==> config.mk <==
export PLATFORM = ihp-sg13g2
export DESIGN_NAME = uart_time_cmd_decoder
export DESIGN_NICKNAME = d
export VERILOG_FILES = /design/src/rtl/uart_time_cmd_decoder.sv
export SDC_FILE = /design/constraint.sdc
export NUM_CORES = 1
export LEC_CHECK = 0
export BUFFER_PORTS_ARGS = -buffer_cell sg13g2_buf_2
export CAP_MARGIN = 10
export CORE_ASPECT_RATIO = 1.75
export CORE_UTILIZATION = 25
export DETAILED_ROUTE_END_ITERATION = 6
export MAX_ROUTING_LAYER = Metal4
export SLEW_MARGIN = 30
export SYNTH_ARGS = -nofsm -noshare
export SYNTH_HDL_FRONTEND = slang
export SYNTH_SLANG_ARGS = --single-unit
==> constraint.sdc <==
create_clock -name clk -period 5 [get_ports clk]
set_clock_uncertainty 0.2 [all_clocks]
set_input_delay 1 -clock clk [delete_from_list [all_inputs] [get_ports clk]]
set_output_delay 1 -clock clk [all_outputs]
set_load 0.01 [all_outputs]
==> src/rtl/uart_time_cmd_decoder.sv <==
// Decodes "THH:MM:SS<CR>" frames arriving one byte per rx_done into a range-checked BCD time.
// Define CMD_ACK_EN to add a 'K'/'E' acknowledge byte channel with a valid/ready handshake.
module uart_time_cmd_decoder #(
  parameter int TIMEOUT_CYC = 1000000
) (
  input  logic        clk,
  input  logic        rst,
  input  logic [7:0]  rx_data,
  input  logic        rx_done,
  output logic [23:0] time_bcd,
  output logic        load,
  output logic        err,
  output logic        busy,
  output logic [7:0]  err_cnt
`ifdef CMD_ACK_EN
  ,
  output logic [7:0]  ack_data,
  output logic        ack_valid,
  input  logic        ack_ready
`endif
);

  localparam int TW = (TIMEOUT_CYC > 1) ? $clog2(TIMEOUT_CYC) : 1;
  localparam logic [TW-1:0] TMO_LAST = TW'(TIMEOUT_CYC - 1);
  localparam logic [7:0] CH_T   = 8'h54;
  localparam logic [7:0] CH_COL = 8'h3A;
  localparam logic [7:0] CH_CR  = 8'h0D;

  // States are declared in frame order so an accepted byte simply steps to the next one.
  typedef enum logic [3:0] {
    S_IDLE, S_H1, S_H0, S_C1, S_M1, S_M0, S_C2, S_S1, S_S0, S_END
  } state_t;

  state_t        r_state;
  logic [3:0]    r_h1, r_h0, r_m1, r_m0, r_s1, r_s0;
  logic [TW-1:0] r_tmo;
  logic [23:0]   r_time;
  logic          r_load;
  logic          r_err;
  logic          r_busy;
  logic [7:0]    r_err_cnt;

  logic       w_is_digit;
  logic [3:0] w_digit;
  logic       w_range_ok;
  logic       w_accept;
  logic       w_timeout;
  logic       w_take_load;
  logic       w_take_err;
  logic       w_resync;

  assign w_is_digit = (rx_data >= 8'h30) && (rx_data <= 8'h39);
  assign w_digit    = 4'(rx_data - 8'h30);
  assign w_resync   = (rx_data == CH_T);
  assign w_range_ok = ((r_h1 < 4'd2) || ((r_h1 == 4'd2) && (r_h0 <= 4'd3))) &&
                      (r_m1 <= 4'd5) && (r_s1 <= 4'd5);

  always_comb begin
    w_accept = 1'b0;
    case (r_state)
      S_H1, S_H0, S_M1, S_M0, S_S1, S_S0: w_accept = w_is_digit;
      S_C1, S_C2:                         w_accept = (rx_data == CH_COL);
      S_END:                              w_accept = (rx_data == CH_CR) && w_range_ok;
      default:                            w_accept = 1'b0;
    endcase
  end

  // A byte arriving on the terminal idle cycle wins over the timeout.
  assign w_timeout   = (r_state != S_IDLE) && !rx_done && (r_tmo == TMO_LAST);
  assign w_take_load = rx_done && (r_state == S_END) && w_accept;
  assign w_take_err  = (rx_done && (r_state != S_IDLE) && !w_accept) || w_timeout;

  always_ff @(posedge clk or posedge rst) begin
    if (rst) begin
      r_state   <= S_IDLE;
      r_time    <= 24'h000000;
      r_load    <= 1'b0;
      r_err     <= 1'b0;
      r_busy    <= 1'b0;
      r_err_cnt <= 8'd0;
      r_tmo     <= '0;
    end else begin
      r_load <= w_take_load;
      r_err  <= w_take_err;
      if (w_take_err && (r_err_cnt != 8'hFF)) r_err_cnt <= r_err_cnt + 8'd1;
      if ((r_state == S_IDLE) || rx_done || w_timeout) r_tmo <= '0;
      else                                             r_tmo <= r_tmo + 1'b1;
      if (w_take_load) r_time <= {r_h1, r_h0, r_m1, r_m0, r_s1, r_s0};

      if (w_timeout) begin
        r_state <= S_IDLE;
        r_busy  <= 1'b0;
      end else if (rx_done) begin
        if (r_state == S_IDLE) begin
          if (w_resync) begin
            r_state <= S_H1;
            r_busy  <= 1'b1;
          end
        end else if (!w_accept) begin
          r_state <= w_resync ? S_H1 : S_IDLE;
          r_busy  <= w_resync;
        end else if (r_state == S_END) begin
          r_state <= S_IDLE;
          r_busy  <= 1'b0;
        end else begin
          r_state <= state_t'(r_state + 4'd1);
        end
      end
    end
  end

  // Digit holding registers need no reset: every digit is rewritten before END can accept CR.
  always_ff @(posedge clk) begin
    if (rx_done && w_accept) begin
      case (r_state)
        S_H1:    r_h1 <= w_digit;
        S_H0:    r_h0 <= w_digit;
        S_M1:    r_m1 <= w_digit;
        S_M0:    r_m0 <= w_digit;
        S_S1:    r_s1 <= w_digit;
        S_S0:    r_s0 <= w_digit;
        default: ;
      endcase
    end
  end

  assign time_bcd = r_time;
  assign load     = r_load;
  assign err      = r_err;
  assign busy     = r_busy;
  assign err_cnt  = r_err_cnt;

`ifdef CMD_ACK_EN
  logic [7:0] r_ack_data;
  logic       r_ack_valid;

  // A new event overwrites a pending acknowledge rather than queueing behind it.
  always_ff @(posedge clk or posedge rst) begin
    if (rst) begin
      r_ack_valid <= 1'b0;
      r_ack_data  <= 8'h00;
    end else if (w_take_load) begin
      r_ack_valid <= 1'b1;
      r_ack_data  <= 8'h4B;
    end else if (w_take_err) begin
      r_ack_valid <= 1'b1;
      r_ack_data  <= 8'h45;
    end else if (r_ack_valid && ack_ready) begin
      r_ack_valid <= 1'b0;
    end
  end

  assign ack_data  = r_ack_data;
  assign ack_valid = r_ack_valid;
`endif

endmodule

==> ihp-sg13g2_excerpts/config.mk <==
# Excerpt of ihp-sg13g2/config.mk
# A value set with ?= is a default, which the design's own settings replace.
export DONT_USE_CELLS += \
sg13g2_lgcp_1 \
sg13g2_sighold \
sg13g2_slgcp_1 \
sg13g2_dfrbp_2
export CORE_MARGIN ?= 17.5
export PLACE_DENSITY ?= 0.65
export MIN_ROUTING_LAYER    ?= Metal2
export MAX_ROUTING_LAYER    ?= Metal5
==> ihp-sg13g2_excerpts/tech.lef <==
# Excerpt of ihp-sg13g2/lef/sg13g2_tech.lef
LAYER Metal1
  TYPE ROUTING ;
  DIRECTION HORIZONTAL ;
  PITCH 0.42 ;
  WIDTH 0.16 ;
END Metal1
LAYER Metal2
  TYPE ROUTING ;
  DIRECTION VERTICAL ;
  PITCH 0.48 ;
  WIDTH 0.20 ;
END Metal2
LAYER Metal3
  TYPE ROUTING ;
  DIRECTION HORIZONTAL ;
  PITCH 0.42 ;
  WIDTH 0.20 ;
END Metal3
LAYER Metal4
  TYPE ROUTING ;
  DIRECTION VERTICAL ;
  PITCH 0.48 ;
  WIDTH 0.20 ;
END Metal4
LAYER Metal5
  TYPE ROUTING ;
  DIRECTION HORIZONTAL ;
  PITCH 0.42 ;
  WIDTH 0.20 ;
END Metal5
# Excerpt of ihp-sg13g2/lef/sg13g2_stdcell.lef
SITE CoreSite
  CLASS CORE ;
  SIZE 0.48 BY 3.78 ;
END CoreSite
==> ihp-sg13g2_excerpts/setRC.tcl <==
# Excerpt of ihp-sg13g2/setRC.tcl
# kohm/um and pF/um, for estimates until the routed wires are extracted.
set_layer_rc -layer Metal2 -resistance 2.53519E-03 -capacitance 1.69121E-04
set_layer_rc -layer Metal3 -resistance 1.54329E-03 -capacitance 1.82832E-04
set_layer_rc -layer Metal4 -resistance 6.31424E-04 -capacitance 1.66454E-04
set_layer_rc -layer Metal5 -resistance 6.84051E-04 -capacitance 8.57431E-05
set_wire_rc -signal -resistance 2.07259E-03 -capacitance 1.73072E-04
set_wire_rc -clock -resistance 2.48603E-03 -capacitance 1.44812E-04
==> ihp-sg13g2_excerpts/cells.lib <==
/* Excerpt of the cell library that the flow read, with its values unchanged. It holds, for a
   selection of cell families, the type with the most total area after synthesis. It also covers
   part of the worst setup path after layout. Delay tables are given for some arcs of that path, cut
   to the rows and columns near its slews and loads. Of an arc's conditions, only those that set its
   delay on the path are kept. The other tables are samples, cut to their first index points. Other
   cells, attributes and tables are omitted. */
/* ihp-sg13g2/lib/sg13g2_stdcell_typ_1p20V_25C.lib */
library (sg13g2_stdcell_typ_1p20V_25C) {
  delay_model : table_lookup;
  capacitive_load_unit (1,pf);
  leakage_power_unit : "1pW";
  time_unit : "1ns";
  voltage_unit : "1V";
  input_threshold_pct_fall : 50;
  input_threshold_pct_rise : 50;
  nom_temperature : 25;
  nom_voltage : 1.2;
  output_threshold_pct_fall : 50;
  output_threshold_pct_rise : 50;
  slew_lower_threshold_pct_fall : 20;
  slew_lower_threshold_pct_rise : 20;
  slew_upper_threshold_pct_fall : 80;
  slew_upper_threshold_pct_rise : 80;
  operating_conditions (sg13g2_stdcell_typ_1p20V_25C) {
    process : 1;
    temperature : 25;
    voltage : 1.2;
  }
  lu_table_template (TIMING_DELAY_7x7ds1) {
    variable_1 : input_net_transition;
    variable_2 : total_output_net_capacitance;
  }
  power_lut_template (passive_POWER_7x1ds1) {
    variable_1 : input_transition_time;
  }
  cell (sg13g2_a21o_2) {
    area : 14.5152;
    pin (X) {
      direction : "output";
      function : "((A1*A2)+B1)";
      max_capacitance : 0.6;
      timing () {
        related_pin : "B1";
        timing_sense : positive_unate;
        timing_type : combinational;
        when : "(A1 * !A2)";
        cell_rise (TIMING_DELAY_7x7ds1) {
          index_1 ("0.0966, 0.174");
          index_2 ("0.001, 0.0468, 0.078");
          values ( \
            "0.0929691, 0.166065, 0.209562", \
            "0.116477, 0.192599, 0.236003" \
          );
        }
      }
    }
    pin (A1) {
      direction : "input";
      capacitance : 0.00289873;
      rise_capacitance : 0.00286464;
      fall_capacitance : 0.00293283;
    }
    pin (A2) {
      direction : "input";
      capacitance : 0.00289238;
      rise_capacitance : 0.00291945;
      fall_capacitance : 0.00286531;
    }
    pin (B1) {
      direction : "input";
      capacitance : 0.00274853;
      rise_capacitance : 0.00279527;
      fall_capacitance : 0.00270179;
    }
  }
  cell (sg13g2_buf_1) {
    area : 7.2576;
    pin (X) {
      direction : "output";
      function : "A";
      max_capacitance : 0.3;
      timing () {
        related_pin : "A";
        timing_sense : positive_unate;
        timing_type : combinational;
        cell_rise (TIMING_DELAY_7x7ds1) {
          index_1 ("0.0186, 0.0966, 0.174");
          index_2 ("0.039, 0.0648");
          values ( \
            "0.158891, 0.230819", \
            "0.192875, 0.26469", \
            "0.214343, 0.286279" \
          );
        }
      }
    }
    pin (A) {
      direction : "input";
      capacitance : 0.00226339;
      rise_capacitance : 0.00229273;
      fall_capacitance : 0.00223405;
    }
  }
  cell (sg13g2_dfrbpq_1) {
    area : 48.9888;
    cell_leakage_power : 510.516;
    pin (Q) {
      direction : "output";
      function : "IQ";
      max_capacitance : 0.3;
    }
    pin (CLK) {
      direction : "input";
      capacitance : 0.00276968;
      rise_capacitance : 0.00296935;
      fall_capacitance : 0.00253673;
      internal_power () {
        rise_power (passive_POWER_7x1ds1) {
          index_1 ("0.0186, 0.0966, 0.174");
          values ( \
            "0.0110468, 0.0106605, 0.0106869" \
          );
        }
      }
    }
    pin (D) {
      direction : "input";
      capacitance : 0.00141962;
      rise_capacitance : 0.00140953;
      fall_capacitance : 0.00142972;
    }
    pin (RESET_B) {
      direction : "input";
      capacitance : 0.00508666;
      rise_capacitance : 0.00509659;
      fall_capacitance : 0.00507838;
    }
    ff (IQ,IQN) {
      clear : "RESET_B'";
      clocked_on : "CLK";
      next_state : "D";
    }
  }
  cell (sg13g2_mux2_1) {
    area : 18.144;
    cell_leakage_power : 246.339;
    pin (X) {
      direction : "output";
      function : "(!S*A0)+(S*A1)";
      max_capacitance : 0.3;
      timing () {
        related_pin : "S";
        timing_sense : negative_unate;
        timing_type : combinational;
        when : "(A0 * !A1)";
        cell_rise (TIMING_DELAY_7x7ds1) {
          index_1 ("0.0966, 0.174");
          index_2 ("0.001, 0.0234");
          values ( \
            "0.148863, 0.218209", \
            "0.169573, 0.238893" \
          );
        }
      }
    }
    pin (A0) {
      direction : "input";
      capacitance : 0.00278055;
      rise_capacitance : 0.00282301;
      fall_capacitance : 0.00273808;
    }
    pin (A1) {
      direction : "input";
      capacitance : 0.00288461;
      rise_capacitance : 0.0029269;
      fall_capacitance : 0.00284232;
    }
    pin (S) {
      direction : "input";
      capacitance : 0.00505031;
      rise_capacitance : 0.00509659;
      fall_capacitance : 0.00500403;
    }
  }
  cell (sg13g2_nand4_1) {
    area : 10.8864;
    cell_leakage_power : 91.5718;
    pin (Y) {
      direction : "output";
      function : "!(A*B*C*D)";
      max_capacitance : 0.3;
      timing () {
        related_pin : "C";
        timing_sense : negative_unate;
        timing_type : combinational;
        cell_fall (TIMING_DELAY_7x7ds1) {
          index_1 ("0.0186, 0.0966");
          index_2 ("0.001, 0.0234");
          values ( \
            "0.0791897, 0.257114", \
            "0.10484, 0.287102" \
          );
        }
      }
      timing () {
        related_pin : "D";
        timing_sense : negative_unate;
        timing_type : combinational;
        cell_fall (TIMING_DELAY_7x7ds1) {
          index_1 ("0.0186, 0.0966");
          index_2 ("0.0234, 0.039");
          values ( \
            "0.26089, 0.383439", \
            "0.289985, 0.412895" \
          );
        }
      }
    }
    pin (A) {
      direction : "input";
      capacitance : 0.00287103;
      rise_capacitance : 0.00290247;
      fall_capacitance : 0.00283958;
    }
    pin (B) {
      direction : "input";
      capacitance : 0.00301034;
      rise_capacitance : 0.00310698;
      fall_capacitance : 0.00291369;
    }
    pin (C) {
      direction : "input";
      capacitance : 0.00302907;
      rise_capacitance : 0.00313842;
      fall_capacitance : 0.00291972;
    }
    pin (D) {
      direction : "input";
      capacitance : 0.00299934;
      rise_capacitance : 0.00312127;
      fall_capacitance : 0.00287742;
    }
  }
  cell (sg13g2_nor2_1) {
    area : 7.2576;
    cell_leakage_power : 82.9235;
    pin (Y) {
      direction : "output";
      function : "!(A+B)";
      max_capacitance : 0.3;
    }
    pin (A) {
      direction : "input";
      capacitance : 0.00304068;
      rise_capacitance : 0.00301218;
      fall_capacitance : 0.00306918;
    }
    pin (B) {
      direction : "input";
      capacitance : 0.00291906;
      rise_capacitance : 0.00299277;
      fall_capacitance : 0.00284534;
    }
  }
  cell (sg13g2_nor2b_1) {
    area : 9.072;
    pin (Y) {
      direction : "output";
      function : "!(A+!B_N)";
      max_capacitance : 0.3;
      timing () {
        related_pin : "B_N";
        timing_sense : positive_unate;
        timing_type : combinational;
        cell_rise (TIMING_DELAY_7x7ds1) {
          index_1 ("0.174, 0.3294, 0.6408");
          index_2 ("0.001, 0.0234");
          values ( \
            "0.126989, 0.258726", \
            "0.15766, 0.290193", \
            "0.199678, 0.335331" \
          );
        }
      }
    }
    pin (A) {
      direction : "input";
      capacitance : 0.00292348;
      rise_capacitance : 0.00299738;
      fall_capacitance : 0.00284958;
    }
    pin (B_N) {
      direction : "input";
      capacitance : 0.00226593;
      rise_capacitance : 0.00229613;
      fall_capacitance : 0.00223574;
    }
  }
  cell (sg13g2_xor2_1) {
    area : 14.5152;
    cell_leakage_power : 184.817;
    pin (X) {
      direction : "output";
      function : "(A^B)";
      max_capacitance : 0.3;
    }
    pin (A) {
      direction : "input";
      capacitance : 0.00574527;
      rise_capacitance : 0.00581365;
      fall_capacitance : 0.00567688;
    }
    pin (B) {
      direction : "input";
      capacitance : 0.00513561;
      rise_capacitance : 0.00521677;
      fall_capacitance : 0.00505445;
    }
  }
}
# Use of the excerpt's cells after synthesis
# synth_cell_usage
cell_type	n	area_um2
dfrbpq_1	83	4066.1
mux2_1	45	816.5
nor2_1	39	283.0
xor2_1	14	203.2
nand4_1	18	196.0
nor2b_1	4	36.3
buf_1	3	21.8
a21o_2	1	14.5
other types (23)	137	1429.6
total	344	7066.9

# Cell delays on the worst setup path of the routed design
# With extracted wires. A load is pins plus wire; the timer also models wire resistance, so a delay can differ from the table's value at that load.
# layout_path_start
kind	input -> register
input_arrival_ns	1.0000
# layout_path_arcs
cell_type	pins	edges	input_wire_delay_ns	input_transition_ns	fanout	output_load_pF	arc_delay_ns	t_out_ns
buf_2	A->X	rise->rise	0.0001	0.0003	2	0.0066	0.0559	1.0560
buf_1	A->X	rise->rise	0.0000	0.0244	8	0.0441	0.1748	1.2308
nor2b_1	B_N->Y	rise->rise	0.0016	0.1848	1	0.0047	0.1510	1.3834
nand4_1	C->Y	rise->fall	0.0000	0.0599	2	0.0119	0.1805	1.5639
nor4_2	D->Y	fall->rise	0.0002	0.1664	2	0.0077	0.1449	1.7090
a21o_2	B1->X	rise->rise	0.0001	0.1402	6	0.0268	0.1481	1.8571
nand4_1	D->Y	rise->fall	0.0003	0.0722	6	0.0344	0.3671	2.2245
buf_1	A->X	fall->fall	0.0005	0.3958	8	0.0644	0.2944	2.5193
buf_1	A->X	fall->fall	0.0016	0.2044	7	0.0427	0.2126	2.7336
mux2_1	S->X	fall->rise	0.0004	0.1381	1	0.0041	0.1696	2.9035
# layout_capture
arrival_ns	2.9036
required_ns	4.9707
setup_slack_ns	2.0672

==> impl_metrics.ini <==
[clocking]
cts.sinks = 83
postCtsSetupBuffers = 0
htree_levels = 4
clk_latency_ns = 0.30
cts_made_buffers = 17
path_clk_slew_ns = 0.03
cts_resized = 0
ctsHoldBuffers = 0
cts_tree = built
cts-root-buf = buf_8
cts_buffer_depth = 2

[setup_path]
crit_family = simple AND/OR/NAND/NOR gates
crit_arrival_ns = 2.90
cp.buffers_inverters = 4
crit_path_max_fanout = 8
criticalPathCategory = input port to flip-flop
critPathRequiredTime_ns = 4.97
startpoint_type = input port
slowest_stage = nand4_1
slowest_delay_ns = 0.37
path_cells = buf_2, buf_1, nor2b_1, nand4_1, nor4_2, a21o_2, nand4_1, buf_1, buf_1, mux2_1
endpoint_kind = flip-flop
cp_common_cell = buf_1

[floorplanning]
die-area_um2 = 41730
core_region_area_um2 = 27780
num_io_pins = 46
num_rows = 58
die_h_um = 257.4
start_util_pct = 25.44
num_tap_cells = 0
die_x_um = 162.1

[route]
vias_per_cell = 6.171
vias = 2783
drt_wl_total_mm = 12.88
drc_errors = 0
drt_iter0_drc = 137
ant_nets = 0
drtPass1Iterations = 4
wire_per_inst_um = 28.56

[yosys]
seq_area_frac_synth_pct = 57.54
yosysWarningCount = 1
synth_cell_types = 31
yosys.area.top_type = dfrbpq_1
ys_ff_latch = 83
synth.top_cells.by_count = 83 x dfrbpq_1, 45 x mux2_1, 39 x nor2_1
synth_most_common_cell = dfrbpq_1
synth_ff_type = dfrbpq_1
avgSynthCellArea_um2 = 20.54
synth_cells = 344
syn-cell-area_um2 = 7067
yosysTopAreaCellShare_pct = 57.54
synth_area_leaders = dfrbpq_1 58%, mux2_1 12%, nor2_1 4.0%, xor2_1 2.9%, nand4_1 2.8%

[job]
maxCapViolCount = 0

[grt]
grt_pass1_vias = 2822
grt_pass1_wl_mm = 20.02
grt_usage_pct = 6.045
antenna_found_initial = 0
grt_max_degree = 17
globalRouteOverflowTotal = 0

[finish]
final_nets = 451
antenna_cells = 0
regArea_um2 = 4066
multi_input_area_um2 = 2667
drive_gt1_share_pct = 15.08
area_growth_pct = 18.82
fill_cells = 1853

[placed_design]
place.gp.congestion = 0.6133
dp_hpwl_mm = 10.31
port-buffer-count = 45

[timing]
period_share_pct = 58.66
tightest_slew_ns = 0.4656
hold_slack_ns = 0.07080
setup_viol = 0
final_max_slew_viol_count = 0
hold_viol_final = 0
max_slew_margin_pct = 81.43
rsz0062_at_grt = false
finalCriticalPeriod_ns = 2.933
fmax_ghz = 0.3410
fin_tns_setup_ns = 0
drv_fanout = 1

[status]
status = finished with violations
violations = max-fanout violations

[pwr]
switching_share_pct = 16.24
ir_drop_mv = 1.821
p_sw_mw = 0.2830
p_per_area_nw_per_um2 = 207.6
intPower_mw = 1.459
power_frac_seq_pct = 54.9
clkPwrFrac_pct = 40.3
power_leakage_nw = 1252
combPwrFrac_pct = 4.8

[hold_path]
hp-class = flip-flop to flip-flop
state kept, by name (all words and copies together), names as in the netlist:
signal    count
time_bcd     24
r_tmo        20
err_cnt       8
r_h0          4
r_h1          4
r_m0          4
r_m1          4
r_s0          4
r_s1          4
r_state       4
busy          1
err           1
load          1
through the flow:
stage	total power [mW]	cell area, um2	setup WS (ns)	utilization (%)	cells
after floorplan	1.012	7234	2.557	-	367
after global placement	1.046	7577	1.824	27.27	421
after detailed placement	1.049	7577	1.725	27.27	421
after CTS	1.756	8397	2.051	30.22	451
after global routing	1.795	8397	1.879	30.22	451
final	1.743	8397	2.067	30.22	451
cell type report:
type | count | share of cell area, %
Sequential cell | 83 | 48.42
Multi-Input combinational cell | 229 | 31.76
Clock buffer | 17 | 8.924
Timing Repair Buffer | 69 | 6.936
Tie cell | 24 | 2.074
Inverter | 16 | 1.037
Clock inverter | 13 | 0.8427
cell families (layout without fill, tap and decap cells):
| kind of cell | count (synthesis) | after routing | synth area share, % |
|---|---|---|---|
| buffers and inverters | 31 | 115 | 4.621 |
| other | 1 | 24 | 0.1027 |
| AND/OR/NAND/NOR | 132 | 132 | 17.02 |
| AO/OA/AOI/OAI | 28 | 28 | 4.234 |
| flip-flops | 83 | 83 | 57.54 |
| multiplexers | 45 | 45 | 11.55 |
| XOR/XNOR | 24 | 24 | 4.930 |
worst register-to-register path, stage by stage, from the launching register on:
cell,delay (ns)
dfrbpq_1,0.24
buf_1,0.21
xor2_1,0.16
nand4_1,0.16
a21oi_2,0.14
a21o_2,0.17
nand4_1,0.37
buf_1,0.29
buf_1,0.21
mux2_1,0.17
power groups by stage:
stage	logic [mW]	clock network, mW	registers, mW
after floorplan	0.0469	0	0.965
after global placement	0.0821	0	0.964
after detailed placement	0.0832	0	0.966
after CTS	0.0841	0.714	0.957
final	0.0829	0.702	0.957
after global routing	0.0921	0.743	0.960
metal layers:
metal,global-route usage (%),up-vias,routed length [um]
Metal3,6.109,73,4983
Metal5,-,-,0
Metal1,-,1442,-
Metal4,0.2154,0,395
Metal2,11.79,1268,7501
layout by cell type, fill, tap and decap left out, types with 5 or more instances in the layout:
cell type  instances
buf_16            16
a21oi_1            6
buf_2             45
nor3_1             6
o21ai_1           11
xor2_1            14
xnor2_1           10
inv_1             29
nand2_1           18
and4_1             5
and3_1             5
buf_1             24
dfrbpq_1          83
tiehi             24
nand3_1           11
and2_1            12
nand4_1           18
nor2_1            39
mux2_1            45
a221oi_1           5
path summary, 6_finish.rpt:
path                             start      endpoint  slack, ns  cells past startpoint
hold reg to reg            time_bcd[7]   time_bcd[7]       0.07                      1
setup / recovery            rx_data[0]  time_bcd[10]       2.07                     10
hold / removal             time_bcd[7]   time_bcd[7]       0.07                      1
max in group asynchronous          rst   time_bcd[3]       2.96                      5
min in group asynchronous          rst  time_bcd[15]       0.86                      2
setup reg to reg            r_state[2]  time_bcd[10]       2.55                      9
Power figures use the tool's default switching activity.
